This design was run with a modified .lib file in place of the original IHP SG13G2 PDK's. Gate delays, capacitances and power were changed (see the excerpt below), so these are not the results of the original IHP SG13G2. The PDK's .lef, .gds and wire RC files are unchanged.

### src/rtl/monopix2_cmd_tx.sv
// monopix2_cmd_tx
// DAQ-side serial command transmitter for the LVDS_CMD line. Takes 16-bit
// command frames over a valid/ready handshake and shifts them out MSB-first,
// one bit per CLK. The line always carries a frame: after reset it sends
// INIT_SYNC sync frames. After that it sends a sync frame every SYNC_INTERVAL
// non-sync frames. Otherwise it sends the offered command, or an idle frame
// when no command is available or EN=0.
//
// Ports
//   CLK          command bit clock (forwarded as LVDS_CMD_CLK)
//   RST          asynchronous active-high reset
//   EN           1 = commands may be accepted, 0 = only sync/idle frames
//   IN_DATA      command frame, bit 15 sent first
//   IN_VALID     IN_DATA holds a frame
//   IN_READY     frame taken this cycle when IN_VALID=1 (combinational)
//   CMD_OUT      registered serial stream
//   FRAME_START  registered pulse, CMD_OUT carries bit 15 of a new frame
//   INIT_DONE    initial sync sequence complete
//   CMD_CNT      accepted command frames, wraps at 2^32
module monopix2_cmd_tx #(
   parameter logic [15:0] SYNC_WORD     = 16'h817E,
   parameter logic [15:0] IDLE_WORD     = 16'hAAAA,
   parameter int unsigned INIT_SYNC     = 32,
   parameter int unsigned SYNC_INTERVAL = 32
) (
   input  logic        CLK,
   input  logic        RST,
   input  logic        EN,
   input  logic [15:0] IN_DATA,
   input  logic        IN_VALID,
   output logic        IN_READY,
   output logic        CMD_OUT,
   output logic        FRAME_START,
   output logic        INIT_DONE,
   output logic [31:0] CMD_CNT
);

   localparam logic [31:0] INIT_N = 32'(INIT_SYNC);
   localparam logic [31:0] SYNC_N = 32'(SYNC_INTERVAL);

   logic [15:0] shreg;
   logic [3:0]  bit_cnt;
   logic        first;       // first cycle after reset is a load cycle
   logic [31:0] init_cnt;
   logic [15:0] since_sync;  // saturating, equality-compared only

   logic        load;
   logic        in_init;
   logic        sync_due;
   logic        accept;
   logic [15:0] next_frame;

   always_comb begin
      load       = first || (bit_cnt == 4'd0);
      in_init    = (init_cnt < INIT_N);
      sync_due   = (SYNC_N != 32'd0) && ({16'd0, since_sync} == SYNC_N);
      IN_READY   = load && INIT_DONE && !sync_due && EN && !RST;
      accept     = IN_READY && IN_VALID;
      next_frame = IDLE_WORD;
      if (in_init || sync_due)
         next_frame = SYNC_WORD;
      else if (accept)
         next_frame = IN_DATA;
   end

   always_ff @(posedge CLK or posedge RST) begin
      if (RST) begin
         shreg       <= '0;
         bit_cnt     <= 4'd15;
         first       <= 1'b1;
         CMD_OUT     <= 1'b0;
         FRAME_START <= 1'b0;
         INIT_DONE   <= 1'b0;
         CMD_CNT     <= '0;
         init_cnt    <= '0;
         since_sync  <= '0;
      end else if (load) begin
         // Bit 15 goes straight to CMD_OUT; the remaining 15 bits wait in shreg.
         first       <= 1'b0;
         bit_cnt     <= 4'd15;
         CMD_OUT     <= next_frame[15];
         shreg       <= {next_frame[14:0], 1'b0};
         FRAME_START <= 1'b1;
         if (in_init)
            init_cnt <= init_cnt + 32'd1;
         if (!in_init || (init_cnt == INIT_N - 32'd1))
            INIT_DONE <= 1'b1;
         // Init syncs do not count toward the periodic sync interval.
         if (!in_init) begin
            if (sync_due)
               since_sync <= '0;
            else if (since_sync != 16'hFFFF)
               since_sync <= since_sync + 16'd1;
         end
         if (accept)
            CMD_CNT <= CMD_CNT + 32'd1;
      end else begin
         bit_cnt     <= bit_cnt - 4'd1;
         CMD_OUT     <= shreg[15];
         shreg       <= {shreg[14:0], 1'b0};
         FRAME_START <= 1'b0;
      end
   end

endmodule
### config.mk
export PLATFORM = ihp-sg13g2
export DESIGN_NAME = monopix2_cmd_tx
export DESIGN_NICKNAME = d
export VERILOG_FILES = /design/src/rtl/monopix2_cmd_tx.sv
export SDC_FILE = /design/constraint.sdc
export NUM_CORES = 1
export LEC_CHECK = 0
export ABC_AREA = 1
export BUFFER_PORTS_ARGS = -buffer_cell sg13g2_buf_2
export CORE_ASPECT_RATIO = 1.4
export CORE_UTILIZATION = 50
export CTS_CLUSTER_DIAMETER = 80
export DETAILED_ROUTE_END_ITERATION = 8
export GPL_ROUTABILITY_DRIVEN = 0
export LIB_FILES = /design/modified/sg13g2_stdcell_typ_1p20V_25C.lib
export PLACE_DENSITY = 0.74
export SLEW_MARGIN = 20
export SYNTH_ARGS = -nofsm -noshare
export SYNTH_HDL_FRONTEND = slang
export SYNTH_SLANG_ARGS = --single-unit
export TNS_END_PERCENT = 30
### constraint.sdc
create_clock -name CLK -period 14.45 [get_ports CLK]
set_input_delay 1.445 -clock CLK [delete_from_list [all_inputs] [get_ports CLK]]
set_output_delay 1.445 -clock CLK [all_outputs]
set_load 0.01 [all_outputs]
### ihp-sg13g2_excerpts/config.mk
# From ihp-sg13g2/config.mk (excerpt)
# The design's config.mk overrides what is set with ?=.
export DONT_USE_CELLS += \
sg13g2_lgcp_1 \
sg13g2_sighold \
sg13g2_slgcp_1 \
sg13g2_dfrbp_2
export CORE_MARGIN ?= 17.5
export PLACE_DENSITY ?= 0.65
export MIN_ROUTING_LAYER    ?= Metal2
export MAX_ROUTING_LAYER    ?= Metal5
### ihp-sg13g2_excerpts/tech.lef
# From ihp-sg13g2/lef/sg13g2_tech.lef (excerpt)
LAYER Metal2
  TYPE ROUTING ;
  DIRECTION VERTICAL ;
  PITCH 0.48 ;
  WIDTH 0.20 ;
END Metal2
LAYER Metal3
  TYPE ROUTING ;
  DIRECTION HORIZONTAL ;
  PITCH 0.42 ;
  WIDTH 0.20 ;
END Metal3
LAYER Metal4
  TYPE ROUTING ;
  DIRECTION VERTICAL ;
  PITCH 0.48 ;
  WIDTH 0.20 ;
END Metal4
LAYER Metal5
  TYPE ROUTING ;
  DIRECTION HORIZONTAL ;
  PITCH 0.42 ;
  WIDTH 0.20 ;
END Metal5
# From ihp-sg13g2/lef/sg13g2_stdcell.lef (excerpt)
SITE CoreSite
  CLASS CORE ;
  SIZE 0.48 BY 3.78 ;
END CoreSite
### ihp-sg13g2_excerpts/setRC.tcl
# From ihp-sg13g2/setRC.tcl (excerpt)
# Resistance in kohm and capacitance in pF, per um of wire. Final timing uses extracted values instead.
set_layer_rc -layer Metal2 -resistance 2.53519E-03 -capacitance 1.69121E-04
set_layer_rc -layer Metal3 -resistance 1.54329E-03 -capacitance 1.82832E-04
set_layer_rc -layer Metal4 -resistance 6.31424E-04 -capacitance 1.66454E-04
set_layer_rc -layer Metal5 -resistance 6.84051E-04 -capacitance 8.57431E-05
set_wire_rc -signal -resistance 2.07259E-03 -capacitance 1.73072E-04
set_wire_rc -clock -resistance 2.48603E-03 -capacitance 1.44812E-04
### ihp-sg13g2_excerpts/modified/cells.lib
/* Modified .lib (not the original IHP SG13G2 values) */
/* An excerpt, not the whole library; the values are the modified ones that the flow read. It holds,
   for a selection of cell families, the type with the most instances after synthesis of the first
   run. Some cells of the worst setup path after layout of the first run are included. Delay tables
   are given for some arcs of that path, cut to the rows and columns near its slews and loads. The
   other tables are samples, cut to their first index points. Everything else is left out. */
/* /design/modified/sg13g2_stdcell_typ_1p20V_25C.lib (modified) */
library (sg13g2_stdcell_typ_1p20V_25C) {
  delay_model : table_lookup;
  capacitive_load_unit (1,pf);
  leakage_power_unit : "1pW";
  time_unit : "1ns";
  voltage_unit : "1V";
  nom_voltage : 1.2;
  power_lut_template (POWER_7x7ds1) {
    variable_1 : input_transition_time;
    variable_2 : total_output_net_capacitance;
  }
  lu_table_template (TIMING_DELAY_7x7ds1) {
    variable_1 : input_net_transition;
    variable_2 : total_output_net_capacitance;
  }
  power_lut_template (passive_POWER_7x1ds1) {
    variable_1 : input_transition_time;
  }
  cell (sg13g2_a21oi_1) {
    area : 9.072;
    cell_leakage_power : 84.713;
    pin (Y) {
      direction : "output";
      function : "!((A1*A2)+B1)";
      max_capacitance : 0.3;
      timing () {
        related_pin : "A1";
        timing_sense : negative_unate;
        timing_type : combinational;
        cell_rise (TIMING_DELAY_7x7ds1) {
          index_1 ("0.0186, 0.0966, 0.174");
          index_2 ("0.001, 0.0234");
          values ( \
            "0.0581686, 0.221592", \
            "0.0900833, 0.261841", \
            "0.107553, 0.29568" \
          );
        }
      }
    }
    pin (A1) {
      direction : "input";
      capacitance : 0.00349615;
    }
    pin (A2) {
      direction : "input";
      capacitance : 0.00353741;
    }
    pin (B1) {
      direction : "input";
      capacitance : 0.00333882;
    }
  }
  cell (sg13g2_and3_1) {
    area : 12.7008;
    cell_leakage_power : 98.2635;
    pin (X) {
      direction : "output";
      function : "(A*B*C)";
      max_capacitance : 0.3;
      timing () {
        related_pin : "A";
        timing_sense : positive_unate;
        timing_type : combinational;
        cell_rise (TIMING_DELAY_7x7ds1) {
          index_1 ("0.0966, 0.174");
          index_2 ("0.001, 0.0234");
          values ( \
            "0.208107, 0.338269", \
            "0.247692, 0.380478" \
          );
        }
      }
    }
    pin (A) {
      direction : "input";
      capacitance : 0.00329644;
    }
    pin (B) {
      direction : "input";
      capacitance : 0.00326873;
    }
    pin (C) {
      direction : "input";
      capacitance : 0.00327922;
    }
  }
  cell (sg13g2_buf_1) {
    area : 7.2576;
    cell_leakage_power : 69.4997;
    pin (X) {
      direction : "output";
      function : "A";
      max_capacitance : 0.3;
    }
    pin (A) {
      direction : "input";
      capacitance : 0.00251236;
    }
  }
  cell (sg13g2_buf_2) {
    area : 9.072;
    pin (X) {
      direction : "output";
      function : "A";
      max_capacitance : 0.6;
      timing () {
        related_pin : "A";
        timing_sense : positive_unate;
        timing_type : combinational;
        cell_rise (TIMING_DELAY_7x7ds1) {
          index_1 ("0.0186, 0.0966");
          index_2 ("0.001, 0.0468");
          values ( \
            "0.0622358, 0.140084", \
            "0.103794, 0.182843" \
          );
        }
        cell_fall (TIMING_DELAY_7x7ds1) {
          index_1 ("0.0186, 0.0966");
          index_2 ("0.001, 0.0468");
          values ( \
            "0.0677629, 0.13605", \
            "0.108035, 0.177765" \
          );
        }
      }
    }
    pin (A) {
      direction : "input";
      capacitance : 0.00290738;
    }
  }
  cell (sg13g2_dfrbpq_1) {
    area : 48.9888;
    cell_leakage_power : 275.679;
    pin (Q) {
      direction : "output";
      function : "IQ";
      max_capacitance : 0.3;
      timing () {
        related_pin : "CLK";
        timing_sense : non_unate;
        timing_type : rising_edge;
        cell_rise (TIMING_DELAY_7x7ds1) {
          index_1 ("0.0186, 0.0966, 0.174");
          index_2 ("0.001, 0.0234");
          values ( \
            "0.148496, 0.210478", \
            "0.184189, 0.246717", \
            "0.208574, 0.270987" \
          );
        }
      }
    }
    pin (CLK) {
      direction : "input";
      capacitance : 0.0034344;
      internal_power () {
        rise_power (passive_POWER_7x1ds1) {
          index_1 ("0.0186, 0.0966, 0.174");
          values ( \
            "0.012041, 0.0116199, 0.0116487" \
          );
        }
      }
    }
    pin (D) {
      direction : "input";
      capacitance : 0.00176033;
    }
    pin (RESET_B) {
      direction : "input";
      capacitance : 0.00630746;
    }
    ff (IQ,IQN) {
      clear : "RESET_B'";
      clocked_on : "CLK";
      next_state : "D";
    }
  }
  cell (sg13g2_inv_1) {
    area : 5.4432;
    cell_leakage_power : 28.9815;
    pin (Y) {
      direction : "output";
      function : "!(A)";
      max_capacitance : 0.3;
      timing () {
        related_pin : "A";
        timing_sense : negative_unate;
        timing_type : combinational;
        cell_rise (TIMING_DELAY_7x7ds1) {
          index_1 ("0.0186, 0.0966, 0.174, 0.3294, 0.6408");
          index_2 ("0.001, 0.0234, 0.039");
          values ( \
            "0.0316696, 0.130741, 0.197331", \
            "0.0613434, 0.196164, 0.265407", \
            "0.0761673, 0.247986, 0.325305", \
            "0.094633, 0.328154, 0.425678", \
            "0.116302, 0.444581, 0.576066" \
          );
        }
      }
      internal_power () {
        related_pin : "A";
        rise_power (POWER_7x7ds1) {
          index_1 ("0.0186, 0.0966, 0.174");
          index_2 ("0.001, 0.0234, 0.039");
          values ( \
            "0.00189796, 0.00244066, 0.0024332", \
            "0.0018974, 0.00213856, 0.00223439", \
            "0.00212675, 0.00206894, 0.00212682" \
          );
        }
      }
    }
    pin (A) {
      direction : "input";
      capacitance : 0.00289612;
    }
  }
  cell (sg13g2_nand2_1) {
    area : 7.2576;
    cell_leakage_power : 51.1847;
    pin (Y) {
      direction : "output";
      function : "!(A*B)";
      max_capacitance : 0.3;
    }
    pin (A) {
      direction : "input";
      capacitance : 0.00320338;
    }
    pin (B) {
      direction : "input";
      capacitance : 0.00330571;
    }
  }
  cell (sg13g2_nand3_1) {
    area : 9.072;
    pin (Y) {
      direction : "output";
      function : "!(A*B*C)";
      max_capacitance : 0.3;
      timing () {
        related_pin : "C";
        timing_sense : negative_unate;
        timing_type : combinational;
        cell_fall (TIMING_DELAY_7x7ds1) {
          index_1 ("0.0186, 0.0966");
          index_2 ("0.001, 0.0234");
          values ( \
            "0.077154, 0.259893", \
            "0.111905, 0.30208" \
          );
        }
      }
    }
    pin (A) {
      direction : "input";
      capacitance : 0.00319654;
    }
    pin (B) {
      direction : "input";
      capacitance : 0.00334053;
    }
    pin (C) {
      direction : "input";
      capacitance : 0.00330688;
    }
  }
  cell (sg13g2_nor2_1) {
    area : 7.2576;
    cell_leakage_power : 73.8019;
    pin (Y) {
      direction : "output";
      function : "!(A+B)";
      max_capacitance : 0.3;
      timing () {
        related_pin : "A";
        timing_sense : negative_unate;
        timing_type : combinational;
        cell_rise (TIMING_DELAY_7x7ds1) {
          index_1 ("0.0186, 0.0966, 0.174");
          index_2 ("0.001, 0.0234");
          values ( \
            "0.0415284, 0.171188", \
            "0.0649545, 0.202", \
            "0.0776833, 0.228884" \
          );
        }
      }
    }
    pin (A) {
      direction : "input";
      capacitance : 0.00389207;
    }
    pin (B) {
      direction : "input";
      capacitance : 0.0037364;
    }
  }
  cell (sg13g2_o21ai_1) {
    area : 9.072;
    cell_leakage_power : 92.4472;
    pin (Y) {
      direction : "output";
      function : "!((A1+A2)*B1)";
      max_capacitance : 0.3;
      timing () {
        related_pin : "A1";
        timing_sense : negative_unate;
        timing_type : combinational;
        cell_rise (TIMING_DELAY_7x7ds1) {
          index_1 ("0.0186, 0.0966");
          index_2 ("0.001, 0.0234");
          values ( \
            "0.0895676, 0.29966", \
            "0.127767, 0.343083" \
          );
        }
      }
    }
    pin (A1) {
      direction : "input";
      capacitance : 0.00374242;
    }
    pin (A2) {
      direction : "input";
      capacitance : 0.00370807;
    }
    pin (B1) {
      direction : "input";
      capacitance : 0.00356269;
    }
  }
  cell (sg13g2_tiehi) {
    area : 7.2576;
    cell_leakage_power : 31.9364;
    pin (L_HI) {
      direction : "output";
      function : "1";
    }
  }
  cell (sg13g2_xnor2_1) {
    area : 14.5152;
    cell_leakage_power : 196.715;
    pin (Y) {
      direction : "output";
      function : "!(A^B)";
      max_capacitance : 0.3;
      timing () {
        related_pin : "A";
        timing_sense : non_unate;
        timing_type : combinational;
        cell_rise (TIMING_DELAY_7x7ds1) {
          index_1 ("0.0186, 0.0966");
          index_2 ("0.001, 0.0234");
          values ( \
            "0.0968251, 0.331819", \
            "0.145849, 0.389078" \
          );
        }
      }
      internal_power () {
        related_pin : "B";
        rise_power (POWER_7x7ds1) {
          index_1 ("0.0186, 0.0966");
          index_2 ("0.001, 0.0234, 0.039");
          values ( \
            "0.00668191, 0.00665414, 0.00650255", \
            "0.00639867, 0.0065311, 0.00649892" \
          );
        }
      }
    }
    pin (A) {
      direction : "input";
      capacitance : 0.00697102;
    }
    pin (B) {
      direction : "input";
      capacitance : 0.0063095;
    }
  }
}
# results with the modified .lib
; ---- The excerpt's cells in the synthesized netlist of the first run
[synth_cell_usage]
columns = cell, n, area_um2
row1 = dfrbpq_1, 103, 5045.8
row2 = inv_1, 88, 479.0
row3 = nor2_1, 36, 261.3
row4 = xnor2_1, 34, 493.5
row5 = nand2_1, 31, 225.0
row6 = buf_1, 29, 210.5
row7 = a21oi_1, 22, 199.6
row8 = nand3_1, 16, 145.2
row9 = o21ai_1, 6, 54.4
row10 = and3_1, 1, 12.7
row11 = tiehi, 1, 7.3
row12 = types not in the excerpt (17), 75, 836.3
row13 = all cells, 442, 7970.5

; ---- Worst setup path after layout of the first run, arc by arc
; Extracted parasitics: loads include the wires, and delays are computed at the effective capacitance, not at the whole load.
[layout_path_start]
path_kind = input-to-output
port_arrival_ns = 1.4450
[layout_path_arcs]
columns = cell, arc, edge_in_out, wire_delay_in_ns, input_transition_ns, output_load_pF, arc_delay_ns
row1 = buf_2, A->X, fall->fall, 0.0000, 0.0001, 0.0035, 0.0619
row2 = inv_1, A->Y, fall->rise, 0.0000, 0.0206, 0.0176, 0.1064
row3 = and3_1, A->X, rise->rise, 0.0006, 0.1189, 0.0049, 0.2423
row4 = nand3_1, C->Y, rise->fall, 0.0000, 0.0692, 0.0133, 0.2025
row5 = inv_1, A->Y, fall->rise, 0.0001, 0.1936, 0.0057, 0.1159
row6 = buf_2, A->X, rise->rise, 0.0001, 0.0916, 0.0136, 0.1227
[layout_path_end]
arrival_ns = 2.2978
t_required_ns = 13.0050
slack_ns = 10.7072

# results with the modified .lib
==> flow_results.xml, run 1 <==
<?xml version="1.0" encoding="UTF-8"?>
<metrics>
  <group name="critical_path">
    <metric name="endpoint_kind" unit="">output pin</metric>
    <metric name="timing.critical_path.cells" unit="">buf_2 -&gt; inv_1 -&gt; and3_1 -&gt; nand3_1 -&gt; inv_1 -&gt; buf_2</metric>
    <metric name="timing_worst_setup_path_type" unit="">input pin to output pin</metric>
    <metric name="r2r_setup_slack" unit="ns">11.83</metric>
    <metric name="critical_path_required" unit="ns">13.01</metric>
    <metric name="crit_path_max_fanout" unit="">2</metric>
    <metric name="critical-path-slowest-cell" unit="">sg13g2_and3_1</metric>
    <metric name="timing.reg2reg.worst_path_depth" unit="">15</metric>
    <metric name="cp.arrival" unit="ns">2.30</metric>
    <metric name="crit_path_start_kind" unit="">input pin</metric>
    <metric name="setup.worst_path.start" unit="">RST</metric>
    <metric name="reg2reg_to" unit="">CMD_CNT[31]$_DFFE_PP0P_</metric>
    <metric name="crit_path_max_incr_delay" unit="ns">0.24</metric>
    <metric name="regToRegStartpoint" unit="">bit_cnt[0]$_DFF_PP1_</metric>
  </group>
  <group name="cells_and_area">
    <metric name="area_growth" unit="%">16.8</metric>
    <metric name="number_of_diodes" unit="">0</metric>
    <metric name="nets" unit="">530</metric>
    <metric name="drive_above_1_share" unit="">0.207</metric>
    <metric name="layout.core_utilization" unit="">0.595</metric>
  </group>
  <group name="cts">
    <metric name="post_cts.repair.setup_buffers" unit="">0</metric>
    <metric name="max-clock-path-buffers" unit="">2</metric>
    <metric name="cts_root_buffer" unit="">sg13g2_buf_8</metric>
    <metric name="cts_hold_buffers" unit="">0</metric>
    <metric name="path_clk_slew" unit="ns">0.03</metric>
    <metric name="h-tree-depth" unit="">4</metric>
    <metric name="post_cts_resize_count" unit="">0</metric>
    <metric name="insertion_delay" unit="ns">0.35</metric>
    <metric name="numCtsBuffers" unit="">17</metric>
    <metric name="num_clock_sinks" unit="">103</metric>
    <metric name="cts_tree" unit="">built</metric>
  </group>
  <group name="run_status">
    <metric name="violated_checks" unit="">max-fanout violations</metric>
    <metric name="run_status" unit="">finished, violations left</metric>
  </group>
  <group name="synthesis">
    <metric name="postSynthAreaPerCell" unit="µm²">18.0</metric>
    <metric name="synthFlopType" unit="">sg13g2_dfrbpq_1</metric>
    <metric name="biggest_area_contributors_in_the_synthesized_netlist" unit="">sg13g2_dfrbpq_1 (63%), sg13g2_xnor2_1 (6.2%), sg13g2_inv_1 (6.0%)</metric>
    <metric name="syn-num-nets" unit="">462</metric>
    <metric name="synth.yosys.seq_area_share" unit="">0.633</metric>
    <metric name="cells_after_synthesis" unit="">442</metric>
    <metric name="syn-cell-area" unit="µm²">7970</metric>
    <metric name="ys_warn_count" unit="">1</metric>
    <metric name="netlist.area_leader.share" unit="">0.633</metric>
    <metric name="synth_cell_type_count" unit="">28</metric>
    <metric name="synth.top_cells.by_count" unit="">sg13g2_dfrbpq_1 (103), sg13g2_inv_1 (88), sg13g2_nor2_1 (36)</metric>
    <metric name="synthMostInstantiatedCell" unit="">sg13g2_dfrbpq_1</metric>
    <metric name="synth_seq_cells" unit="">103</metric>
    <metric name="synth_largest_area_cell" unit="">sg13g2_dfrbpq_1</metric>
  </group>
  <group name="power_and_ir_drop">
    <metric name="pwr_density_cell" unit="nW/µm²">90.5</metric>
    <metric name="peakVddDrop" unit="mV">0.887</metric>
    <metric name="total_leakage_power" unit="nW">261</metric>
    <metric name="switching_share" unit="">0.155</metric>
    <metric name="comb_power_share" unit="">0.058</metric>
    <metric name="clock_power_share" unit="">0.393</metric>
    <metric name="power.sequential.fraction" unit="">0.549</metric>
    <metric name="fin_total_pwr" unit="mW">0.843</metric>
    <metric name="switchingPower" unit="mW">0.130</metric>
    <metric name="intPower" unit="mW">0.712</metric>
  </group>
  <group name="floorplan">
    <metric name="row_count" unit="">39</metric>
    <metric name="initial_utilization" unit="">0.510</metric>
    <metric name="fp.dieArea" unit="µm²">26100</metric>
    <metric name="boundaryPins" unit="">56</metric>
    <metric name="tap-cell-count" unit="">0</metric>
    <metric name="core_region_area" unit="µm²">15600</metric>
    <metric name="floorplan.die.height" unit="µm">184</metric>
    <metric name="die_x" unit="µm">142</metric>
  </group>
  <group name="global_routing">
    <metric name="globalRouteOverflowTotal" unit="">0</metric>
    <metric name="wire_length_of_the_first_global_routing_pass" unit="mm">19.1</metric>
    <metric name="grt_usage" unit="">0.0657</metric>
    <metric name="grt_max_degree" unit="">17</metric>
    <metric name="first_global_vias" unit="">3091</metric>
    <metric name="number_of_antenna_violations_at_the_first_check_in_global_routing" unit="">0</metric>
  </group>
  <group name="place">
    <metric name="detailedPlace.worstSlack" unit="ns">10.69</metric>
    <metric name="dp_hpwl" unit="mm">8.99</metric>
    <metric name="port_buffers" unit="">55</metric>
  </group>
  <group name="timing">
    <metric name="post-route-min-period" unit="ns">3.74</metric>
    <metric name="fmaxAchievable" unit="MHz">267</metric>
    <metric name="final_sum_of_negative_setup_slack" unit="ns">0</metric>
    <metric name="report.final.setup_viol" unit="">0</metric>
    <metric name="worst_slack" unit="ns">10.71</metric>
    <metric name="period_share" unit="">0.259</metric>
    <metric name="finalMaxSlewViolations" unit="">0</metric>
    <metric name="pins_over_their_fanout_limit" unit="">1</metric>
    <metric name="setup_repair_after_global_routing_missed_its_margin" unit="">no</metric>
    <metric name="slew_headroom" unit="">0.861</metric>
    <metric name="report.final.hold_viol_count" unit="">0</metric>
    <metric name="clock-skew-final" unit="ns">0.0108</metric>
    <metric name="worstMarginPinSlew" unit="ns">0.348</metric>
  </group>
  <group name="hold_path">
    <metric name="whs_endpoint" unit="">init_cnt[16]$_DFFE_PP0P_</metric>
    <metric name="hold_class" unit="">flop to flop</metric>
    <metric name="whs_path_depth" unit="">0</metric>
    <metric name="hold_path.startpoint" unit="">init_cnt[16]$_DFFE_PP0P_</metric>
  </group>
  <group name="detailed_routing">
    <metric name="route.antenna.remaining_nets" unit="">0</metric>
    <metric name="detailedRoute.firstIterationViolations" unit="">105</metric>
    <metric name="drt-total-wl" unit="mm">11.5</metric>
    <metric name="route.detailed.drc" unit="">0</metric>
    <metric name="wl_per_cell" unit="µm">22.2</metric>
    <metric name="route.vias.total" unit="">2871</metric>
    <metric name="dr.pass1.iters" unit="">4</metric>
    <metric name="avgViaCountPerCell" unit="">5.55</metric>
  </group>
  <group name="run">
    <metric name="maxCapViolCount" unit="">0</metric>
  </group>
</metrics>
## registers in the layout, summed over array words and instances (netlist names)
name	cells
CMD_CNT	32
init_cnt	32
since_sync	16
shreg	15
bit_cnt	4
CMD_OUT	1
FRAME_START	1
INIT_DONE	1
first	1
## cell usage in the layout, fill, tap and decap left out, drive strengths merged, types with 16 or more instances in the layout
master / netlist / final
buf: 29 / 104
dfrbpq: 103 / 103
inv: 91 / 91
nor2: 43 / 43
nand2: 36 / 36
xnor2: 34 / 34
a21oi: 23 / 23
nor3: 20 / 20
nand3: 16 / 16
## worst max-delay path by stage
stage               cells past startpoint        to  slack, ns
finish                                  6  IN_READY      10.71
detailed placement                      6  IN_READY      10.69
CTS                                     6  IN_READY      10.68
global route                            6  IN_READY      10.59
global placement                        6  IN_READY      10.74
floorplan                               4  IN_READY       7.53
## through the flow
step | instances | area [µm²] | hold slack (ns)
final | 517 | 9310 | 0.201
after global routing | 517 | 9310 | 0.208
after CTS | 517 | 9310 | 0.203
after detailed placement | 491 | 8430 | 0.194
after global placement | 491 | 8430 | 0.193
after floorplan | 442 | 7970 | 0.242
## critical path: cells and delay by family
kind / cells / cell delay, ns
buf+inv: 4 / 0.41
simple gates: 2 / 0.44
## layout make-up
cell class	count	area [µm²]
fill	794	6330
sequential	103	5050
multi-input combinational	218	2200
clock buffer	26	880
timing repair buffer	78	666
inverter	91	508
tie	1	7.26
## per-layer routing
layer | track usage | wire (µm) | share of wire | up-vias
Metal1 | - | - | - | 1567
Metal2 | 0.178 | 6610 | 0.58 | 1274
Metal5 | 0 | 28 | 0.0024 | -
Metal3 | 0.0939 | 4660 | 0.41 | 28
Metal4 | 0 | 178 | 0.015 | 2
## cells by family after synthesis
logic type,after synthesis,share of synthesized area
other,1,0.000911
flip-flops,103,0.633
buffers and inverters,120,0.0901
XOR/XNOR,39,0.0710
AO/OA/AOI/OAI,35,0.0423
AND/OR/NAND/NOR,144,0.163
## power by group through the flow
stage	Clock [mW]	Sequential (mW)	Combinational (mW)
final	0.331	0.463	0.0490
after global routing	0.346	0.465	0.0556
after CTS	0.336	0.463	0.0499
after detailed placement	0	0.467	0.0493
after global placement	0	0.467	0.0481
after floorplan	0	0.469	0.0333
(Power assumes the default switching activity.)
==> inputs of run 2 (changes only) <==
- PLACE_DENSITY: 0.74 -> 0.77
- clock period: 14.45 -> 3.15 ns (I/O delays scaled with it)
# results with the modified .lib
==> run 2 against run 1 <==
Against the previous run:
- the flow still finishes with violations (max-fanout violations)
- worst hold slack worse by 0.025 ns
- sequential share of layout area about the same
- core utilization barely moved
- via count increased by 0.24%
- wire length grew 3.8%
- cell count decreased by 0.19%
==> flow_results.xml, run 2 (synthesis results as in run 1) <==
<?xml version="1.0" encoding="UTF-8"?>
<metrics>
  <group name="cells_and_area">
    <metric name="layout.cell_area.non_filler" unit="µm²">9300</metric>
    <metric name="area_growth" unit="%">16.7</metric>
    <metric name="reg_top3" unit="">CMD_CNT: 32 flops, init_cnt: 32 flops, since_sync: 16 flops</metric>
    <metric name="layout.cells.most_common" unit="">sg13g2_dfrbpq_1</metric>
    <metric name="number_of_diodes" unit="">0</metric>
    <metric name="nets" unit="">529</metric>
    <metric name="most-common-layout-cells" unit="">sg13g2_dfrbpq_1 (103), sg13g2_inv_1 (87), sg13g2_buf_2 (55)</metric>
    <metric name="drive_above_1_share" unit="">0.209</metric>
  </group>
  <group name="global_routing">
    <metric name="grt_max_degree" unit="">17</metric>
    <metric name="number_of_antenna_violations_at_the_first_check_in_global_routing" unit="">0</metric>
    <metric name="first_global_vias" unit="">3066</metric>
    <metric name="globalRouteOverflowTotal" unit="">0</metric>
    <metric name="wire_length_of_the_first_global_routing_pass" unit="mm">19.6</metric>
    <metric name="grt_usage" unit="">0.0670</metric>
  </group>
  <group name="cts">
    <metric name="numCtsBuffers" unit="">17</metric>
    <metric name="post_cts.repair.setup_buffers" unit="">0</metric>
    <metric name="cts_root_buffer" unit="">sg13g2_buf_8</metric>
    <metric name="insertion_delay" unit="ns">0.35</metric>
    <metric name="cts_hold_buffers" unit="">0</metric>
    <metric name="h-tree-depth" unit="">4</metric>
    <metric name="path_clk_slew" unit="ns">0.04</metric>
    <metric name="post_cts_resize_count" unit="">0</metric>
    <metric name="max-clock-path-buffers" unit="">2</metric>
    <metric name="cts_tree" unit="">built</metric>
    <metric name="num_clock_sinks" unit="">103</metric>
  </group>
  <group name="floorplan">
    <metric name="boundaryPins" unit="">56</metric>
    <metric name="fp.dieArea" unit="µm²">26100</metric>
    <metric name="row_count" unit="">39</metric>
    <metric name="core_region_area" unit="µm²">15600</metric>
    <metric name="tap-cell-count" unit="">0</metric>
    <metric name="die_x" unit="µm">142</metric>
    <metric name="floorplan.die.height" unit="µm">184</metric>
    <metric name="initial_utilization" unit="">0.510</metric>
  </group>
  <group name="timing">
    <metric name="worstMarginPinSlew" unit="ns">0.353</metric>
    <metric name="pins_over_their_fanout_limit" unit="">1</metric>
    <metric name="finalMaxSlewViolations" unit="">0</metric>
    <metric name="period_share" unit="">0.842</metric>
    <metric name="report.final.setup_viol" unit="">0</metric>
    <metric name="final_sum_of_negative_setup_slack" unit="ns">0</metric>
    <metric name="clock-skew-final" unit="ns">0.0110</metric>
    <metric name="slew_headroom" unit="">0.859</metric>
    <metric name="setup_repair_after_global_routing_missed_its_margin" unit="">no</metric>
    <metric name="worst_slack" unit="ns">0.497</metric>
    <metric name="fmaxAchievable" unit="MHz">377</metric>
    <metric name="post-route-min-period" unit="ns">2.65</metric>
    <metric name="report.final.hold_viol_count" unit="">0</metric>
  </group>
  <group name="run_status">
    <metric name="run_status" unit="">finished, violations left</metric>
    <metric name="violated_checks" unit="">max-fanout violations</metric>
  </group>
  <group name="critical_path">
    <metric name="worstPathBufferInverterCount" unit="">4</metric>
    <metric name="critical_path_s_most_frequent_cell" unit="">sg13g2_nor2_1</metric>
    <metric name="crit_path_max_incr_delay" unit="ns">0.28</metric>
    <metric name="crit_path_max_fanout" unit="">8</metric>
    <metric name="r2r_setup_slack" unit="ns">0.50</metric>
    <metric name="regToRegStartpoint" unit="">bit_cnt[0]$_DFF_PP1_</metric>
    <metric name="reg2reg_to" unit="">CMD_CNT[30]$_DFFE_PP0P_</metric>
    <metric name="critical-path-slowest-cell" unit="">sg13g2_nand3_1</metric>
    <metric name="crit_family" unit="">simple AND/OR/NAND/NOR gates</metric>
    <metric name="timing.reg2reg.worst_path_depth" unit="">15</metric>
    <metric name="endpoint_kind" unit="">flop</metric>
    <metric name="timing.critical_path.cells" unit="">inv_1 -&gt; nor2_2 -&gt; and2_2 -&gt; a21oi_2 -&gt; inv_4 -&gt; nand3_1 -&gt; nor2b_2 -&gt; inv_2 -&gt; nor2_2 -&gt; inv_1 -&gt; nor3_2 -&gt; nand3_1 -&gt; nor2_1 -&gt; nor2_1 -&gt; nor2_1</metric>
    <metric name="timing_worst_setup_path_type" unit="">flop to flop</metric>
    <metric name="cp.arrival" unit="ns">2.88</metric>
    <metric name="crit_path_start_kind" unit="">flop</metric>
    <metric name="critical_path_required" unit="ns">3.38</metric>
  </group>
  <group name="hold_path">
    <metric name="whs_endpoint" unit="">shreg[1]$_DFF_PP0_</metric>
    <metric name="hold_path.startpoint" unit="">IN_DATA[0]</metric>
    <metric name="whs_path_depth" unit="">2</metric>
    <metric name="hold_class" unit="">input pin to flop</metric>
  </group>
  <group name="run">
    <metric name="maxCapViolCount" unit="">0</metric>
  </group>
  <group name="detailed_routing">
    <metric name="routed-wl-metal3" unit="mm">4.70</metric>
    <metric name="detailedRoute.firstIterationViolations" unit="">121</metric>
    <metric name="top_layer_used_by_detailed_routing" unit="">Metal4</metric>
    <metric name="dr.pass1.iters" unit="">4</metric>
    <metric name="drt-total-wl" unit="mm">11.9</metric>
    <metric name="metal2_length" unit="mm">7.05</metric>
    <metric name="route.antenna.remaining_nets" unit="">0</metric>
    <metric name="wl_per_cell" unit="µm">23.1</metric>
    <metric name="routed-wl-metal4" unit="µm">164</metric>
    <metric name="route.vias.total" unit="">2878</metric>
    <metric name="avgViaCountPerCell" unit="">5.58</metric>
    <metric name="route.detailed.drc" unit="">0</metric>
  </group>
  <group name="power_and_ir_drop">
    <metric name="pwr_density_cell" unit="nW/µm²">417</metric>
    <metric name="fin_total_pwr" unit="mW">3.88</metric>
    <metric name="peakVddDrop" unit="mV">3.98</metric>
    <metric name="total_leakage_power" unit="nW">263</metric>
  </group>
  <group name="place">
    <metric name="place_area" unit="µm²">8420</metric>
    <metric name="dp_hpwl" unit="mm">9.29</metric>
    <metric name="detailedPlace.worstSlack" unit="ns">0.520</metric>
    <metric name="port_buffers" unit="">55</metric>
  </group>
</metrics>
## run 2: changes by cell type in the layout (fill, tap and decap cells not counted), sizes merged
cell / change
buf: -1
## run 2: worst max-delay path by stage
stage                      startpoint  slack, ns                       to  depth (start not counted)
6_report         bit_cnt[0]$_DFF_PP1_       0.50  CMD_CNT[30]$_DFFE_PP0P_                         15
5_1_grt          bit_cnt[0]$_DFF_PP1_       0.25  CMD_CNT[30]$_DFFE_PP0P_                         15
4_1_cts          bit_cnt[0]$_DFF_PP1_       0.49  CMD_CNT[30]$_DFFE_PP0P_                         15
3_5_place_dp     bit_cnt[0]$_DFF_PP1_       0.52  CMD_CNT[31]$_DFFE_PP0P_                         15
3_3_place_gp   CMD_CNT[2]$_DFFE_PP0P_       0.68  CMD_CNT[24]$_DFFE_PP0P_                         12
2_1_floorplan                     RST       0.34  CMD_CNT[31]$_DFFE_PP0P_                         12
## run 2: report_power, final
part | switching, mW | internal (mW) | total, mW
logic | 0.137 | 0.0930 | 0.230
registers | 0.0519 | 2.07 | 2.12
clock network | 0.425 | 1.10 | 1.53
total | 0.613 | 3.27 | 3.88
## run 2: final cells by class
class / count / area (µm²)
fill: 764 / 6330
multi-input combinational: 218 / 2200
tie: 1 / 7.26
inverter: 91 / 513
sequential: 103 / 5050
timing repair buffer: 77 / 659
clock buffer: 26 / 880
## run 2: per-stage QoR
stage / std cells / hold WS [ns] / utilization
global placement: 490 / 0.193 / 0.539
detailed placement: 490 / 0.195 / 0.539
global route: 516 / 0.148 / 0.595
floorplan: 442 / 0.242 / -
finish: 516 / 0.176 / 0.595
CTS: 516 / 0.161 / 0.595
## run 2: worst register-to-register path: stages (launching register included)
cell and delay, ns:
sg13g2_dfrbpq_1 0.19, sg13g2_inv_1 0.09, sg13g2_nor2_2 0.10, sg13g2_and2_2 0.24
sg13g2_a21oi_2 0.22, sg13g2_inv_4 0.13, sg13g2_nand3_1 0.28, sg13g2_nor2b_2 0.22
sg13g2_inv_2 0.18, sg13g2_nor2_2 0.10, sg13g2_inv_1 0.10, sg13g2_nor3_2 0.15
sg13g2_nand3_1 0.25, sg13g2_nor2_1 0.16, sg13g2_nor2_1 0.08, sg13g2_nor2_1 0.06
## run 2: routing by layer
metal / up-vias / track usage
Metal2: 1258 / 0.181
Metal1: 1572 / -
Metal4: 0 / 0
Metal5: - / 0
Metal3: 48 / 0.0960
==> inputs of run 3 (changes only) <==
- ABC_AREA: 1 -> 0
- clock period: 3.15 -> 2.35 ns (I/O delays scaled with it)
# results with the modified .lib
==> run 3 against run 2 <==
Against the previous run:
- largest power group unchanged
- setup slack worse by 0.25 ns
- core utilization is 0.29 points higher
- worst hold slack worse by 0.080 ns
- the run still ends with max-fanout violations unresolved
- via count is 4.4% higher
- largest cell class unchanged
- maximum frequency increased by 26%
- register-to-register slack got worse by 0.25 ns
- flip-flop and latch count stayed put
==> flow_results.xml, run 3 <==
<?xml version="1.0" encoding="UTF-8"?>
<metrics>
  <group name="global_routing">
    <metric name="first_global_vias" unit="">3037</metric>
    <metric name="grt_usage" unit="">0.0682</metric>
    <metric name="globalRouteOverflowTotal" unit="">0</metric>
    <metric name="grt_max_degree" unit="">17</metric>
    <metric name="wire_length_of_the_first_global_routing_pass" unit="mm">19.8</metric>
    <metric name="number_of_antenna_violations_at_the_first_check_in_global_routing" unit="">0</metric>
  </group>
  <group name="timing">
    <metric name="finalMaxSlewViolations" unit="">0</metric>
    <metric name="worstMarginPinSlew" unit="ns">0.551</metric>
    <metric name="setup_repair_after_global_routing_missed_its_margin" unit="">no</metric>
    <metric name="clock-skew-final" unit="ns">0.00765</metric>
    <metric name="report.final.setup_viol" unit="">0</metric>
    <metric name="final_sum_of_negative_setup_slack" unit="ns">0</metric>
    <metric name="slew_headroom" unit="">0.780</metric>
    <metric name="period_share" unit="">0.893</metric>
    <metric name="post-route-min-period" unit="ns">2.10</metric>
    <metric name="report.final.hold_viol_count" unit="">0</metric>
    <metric name="worst_slack" unit="ns">0.251</metric>
    <metric name="pins_over_their_fanout_limit" unit="">1</metric>
    <metric name="fmaxAchievable" unit="MHz">477</metric>
  </group>
  <group name="detailed_routing">
    <metric name="route.detailed.drc" unit="">0</metric>
    <metric name="route.antenna.remaining_nets" unit="">0</metric>
    <metric name="drt-total-wl" unit="mm">12.5</metric>
    <metric name="wl_per_cell" unit="µm">25.8</metric>
    <metric name="route.vias.total" unit="">3005</metric>
    <metric name="detailedRoute.firstIterationViolations" unit="">174</metric>
    <metric name="avgViaCountPerCell" unit="">6.21</metric>
    <metric name="dr.pass1.iters" unit="">4</metric>
  </group>
  <group name="critical_path">
    <metric name="worstSetupPathDepth" unit="">6</metric>
    <metric name="critical-path-slowest-cell" unit="">sg13g2_o21ai_1</metric>
    <metric name="worstPathBufferInverterCount" unit="">1</metric>
    <metric name="endpoint_kind" unit="">flop</metric>
    <metric name="crit_path_max_incr_delay" unit="ns">0.58</metric>
    <metric name="crit_path_max_fanout" unit="">8</metric>
    <metric name="r2r_setup_slack" unit="ns">0.25</metric>
    <metric name="crit_path_start_kind" unit="">flop</metric>
    <metric name="reg2reg_to" unit="">since_sync[7]$_DFFE_PP0P_</metric>
    <metric name="critical_path_s_most_frequent_cell" unit="">sg13g2_nor4_1</metric>
    <metric name="setup.worst_path.start" unit="">init_cnt[14]$_DFFE_PP0P_</metric>
    <metric name="regToRegStartpoint" unit="">init_cnt[14]$_DFFE_PP0P_</metric>
    <metric name="crit_family" unit="">simple AND/OR/NAND/NOR gates</metric>
    <metric name="timing.reg2reg.worst_path_depth" unit="">6</metric>
    <metric name="cp.arrival" unit="ns">2.29</metric>
    <metric name="critical_path_required" unit="ns">2.55</metric>
    <metric name="timing.critical_path.cells" unit="">nor4_1 -&gt; nand4_1 -&gt; o21ai_1 -&gt; buf_1 -&gt; nor4_1 -&gt; xor2_1</metric>
    <metric name="worstSetupEndpoint" unit="">since_sync[7]$_DFFE_PP0P_</metric>
    <metric name="timing_worst_setup_path_type" unit="">flop to flop</metric>
  </group>
  <group name="power_and_ir_drop">
    <metric name="total_leakage_power" unit="nW">263</metric>
    <metric name="peakVddDrop" unit="mV">5.20</metric>
    <metric name="pwr_density_cell" unit="nW/µm²">555</metric>
  </group>
  <group name="cells_and_area">
    <metric name="layout.core_utilization" unit="">0.598</metric>
    <metric name="area_growth" unit="%">17.6</metric>
    <metric name="most-common-layout-cells" unit="">sg13g2_dfrbpq_1 (103), sg13g2_buf_2 (55), sg13g2_buf_1 (40)</metric>
    <metric name="layout.cells.most_common" unit="">sg13g2_dfrbpq_1</metric>
    <metric name="nets" unit="">497</metric>
    <metric name="number_of_diodes" unit="">0</metric>
    <metric name="drive_above_1_share" unit="">0.178</metric>
    <metric name="reg_top3" unit="">CMD_CNT: 32 flops, init_cnt: 32 flops, since_sync: 16 flops</metric>
  </group>
  <group name="run_status">
    <metric name="violated_checks" unit="">max-fanout violations</metric>
    <metric name="run_status" unit="">finished, violations left</metric>
  </group>
  <group name="hold_path">
    <metric name="hold_class" unit="">input pin to flop</metric>
    <metric name="hold_path.startpoint" unit="">IN_DATA[0]</metric>
  </group>
  <group name="place">
    <metric name="detailedPlace.worstSlack" unit="ns">0.323</metric>
    <metric name="port_buffers" unit="">55</metric>
    <metric name="dp_hpwl" unit="mm">9.31</metric>
  </group>
  <group name="synthesis">
    <metric name="ys_warn_count" unit="">1</metric>
    <metric name="netlist.area_leader.share" unit="">0.635</metric>
    <metric name="synth_largest_area_cell" unit="">sg13g2_dfrbpq_1</metric>
    <metric name="postSynthAreaPerCell" unit="µm²">19.8</metric>
    <metric name="synthFlopType" unit="">sg13g2_dfrbpq_1</metric>
    <metric name="synthMostInstantiatedCell" unit="">sg13g2_dfrbpq_1</metric>
    <metric name="syn-cell-area" unit="µm²">7950</metric>
    <metric name="biggest_area_contributors_in_the_synthesized_netlist" unit="">sg13g2_dfrbpq_1 (63%), sg13g2_xnor2_1 (5.7%), sg13g2_xor2_1 (4.0%)</metric>
    <metric name="synth_seq_cells" unit="">103</metric>
    <metric name="synth.yosys.seq_area_share" unit="">0.635</metric>
    <metric name="cells_after_synthesis" unit="">401</metric>
    <metric name="synth_cell_type_count" unit="">27</metric>
    <metric name="syn-num-nets" unit="">421</metric>
    <metric name="synth.top_cells.by_count" unit="">sg13g2_dfrbpq_1 (103), sg13g2_buf_1 (38), sg13g2_inv_1 (37)</metric>
  </group>
  <group name="cts">
    <metric name="insertion_delay" unit="ns">0.35</metric>
    <metric name="cts_tree" unit="">built</metric>
    <metric name="h-tree-depth" unit="">4</metric>
    <metric name="numCtsBuffers" unit="">17</metric>
    <metric name="cts_root_buffer" unit="">sg13g2_buf_8</metric>
    <metric name="path_clk_slew" unit="ns">0.04</metric>
    <metric name="num_clock_sinks" unit="">103</metric>
    <metric name="max-clock-path-buffers" unit="">2</metric>
  </group>
  <group name="floorplan">
    <metric name="row_count" unit="">39</metric>
    <metric name="initial_utilization" unit="">0.509</metric>
    <metric name="core_region_area" unit="µm²">15600</metric>
    <metric name="die_x" unit="µm">142</metric>
    <metric name="boundaryPins" unit="">56</metric>
    <metric name="floorplan.die.height" unit="µm">184</metric>
    <metric name="fp.dieArea" unit="µm²">26100</metric>
    <metric name="tap-cell-count" unit="">0</metric>
  </group>
  <group name="run">
    <metric name="maxCapViolCount" unit="">0</metric>
  </group>
</metrics>
## run 3: cell count changes in the layout (fill, tap and decap cells not counted), moves of 7 or more
cell	change
sg13g2_nor2_1	-27
sg13g2_nor3_2	-7
sg13g2_a21oi_1	-20
sg13g2_buf_1	+18
sg13g2_nor3_1	+12
sg13g2_nor4_1	+8
sg13g2_inv_1	-52
sg13g2_nand2_1	-8
sg13g2_nand4_1	+14
sg13g2_xor2_1	+17
sg13g2_and2_1	+9
sg13g2_nor2_2	-7
sg13g2_nor2b_1	-7
## run 3: through the flow
step           hold WS (ns)  std cells  cell area, µm²  total power [mW]
6_report             0.0957        484            9350              5.19
5_1_grt              0.0710        484            9350              5.33
4_1_cts              0.0810        479            9310              5.21
3_5_place_dp          0.194        453            8430              3.17
3_3_place_gp          0.193        453            8430              3.16
2_1_floorplan         0.251        401            7950              3.06
## run 3: worst min-delay path by stage
stage                                          end  slack, ns  cells after the start
after CTS                       shreg[4]$_DFF_PP0_       0.08                      3
after global routing            shreg[4]$_DFF_PP0_       0.07                      3
after floorplan           init_cnt[11]$_DFFE_PP0P_       0.25                      1
after global placement    init_cnt[12]$_DFFE_PP0P_       0.19                      0
final                           shreg[1]$_DFF_PP0_        0.1                      2
after detailed placement  init_cnt[11]$_DFFE_PP0P_       0.19                      0
## run 3: kinds of logic after synthesis
logic type / share of synthesized area
simple gates: 0.178
flops: 0.635
buf+inv: 0.0600
xor+xnor: 0.0967
compound gates: 0.0298
other cells: 0.000913
## run 3: cell type report
| class | count | area [µm²] |
|---|---|---|
| Timing Repair Buffer | 95 | 789 |
| Tie cell | 1 | 7.26 |
| Inverter | 37 | 205 |
| Sequential cell | 103 | 5050 |
| Fill cell | 763 | 6290 |
| Multi-Input combinational cell | 222 | 2420 |
| Clock buffer | 26 | 880 |
## run 3: metal layers
metal | wire length (µm) | vias to the layer above | global-route usage
Metal3 | 5250 | 63 | 0.0997
Metal2 | 6960 | 1354 | 0.182
Metal1 | - | 1588 | -
Metal5 | 0 | - | 0
Metal4 | 265 | 0 | 0.000176
## run 3: worst register-to-register path: stages, from the launching register on
cell             delay, ns
sg13g2_dfrbpq_1       0.18
sg13g2_nor4_1         0.20
sg13g2_nand4_1        0.33
sg13g2_o21ai_1        0.58
sg13g2_buf_1          0.31
sg13g2_nor4_1         0.12
sg13g2_xor2_1         0.22
## run 3: repair_timing
action	in CTS	in global routing
hold buffers	0	0
gates resized for setup	0	1
setup buffers	0	5
endpoints found under the setup margin	0	1
## run 3: report_power, final
group | switching [mW] | internal [mW]
sequential | 0.0834 | 2.78
clock | 0.566 | 1.48
combinational | 0.168 | 0.119
total | 0.818 | 4.37
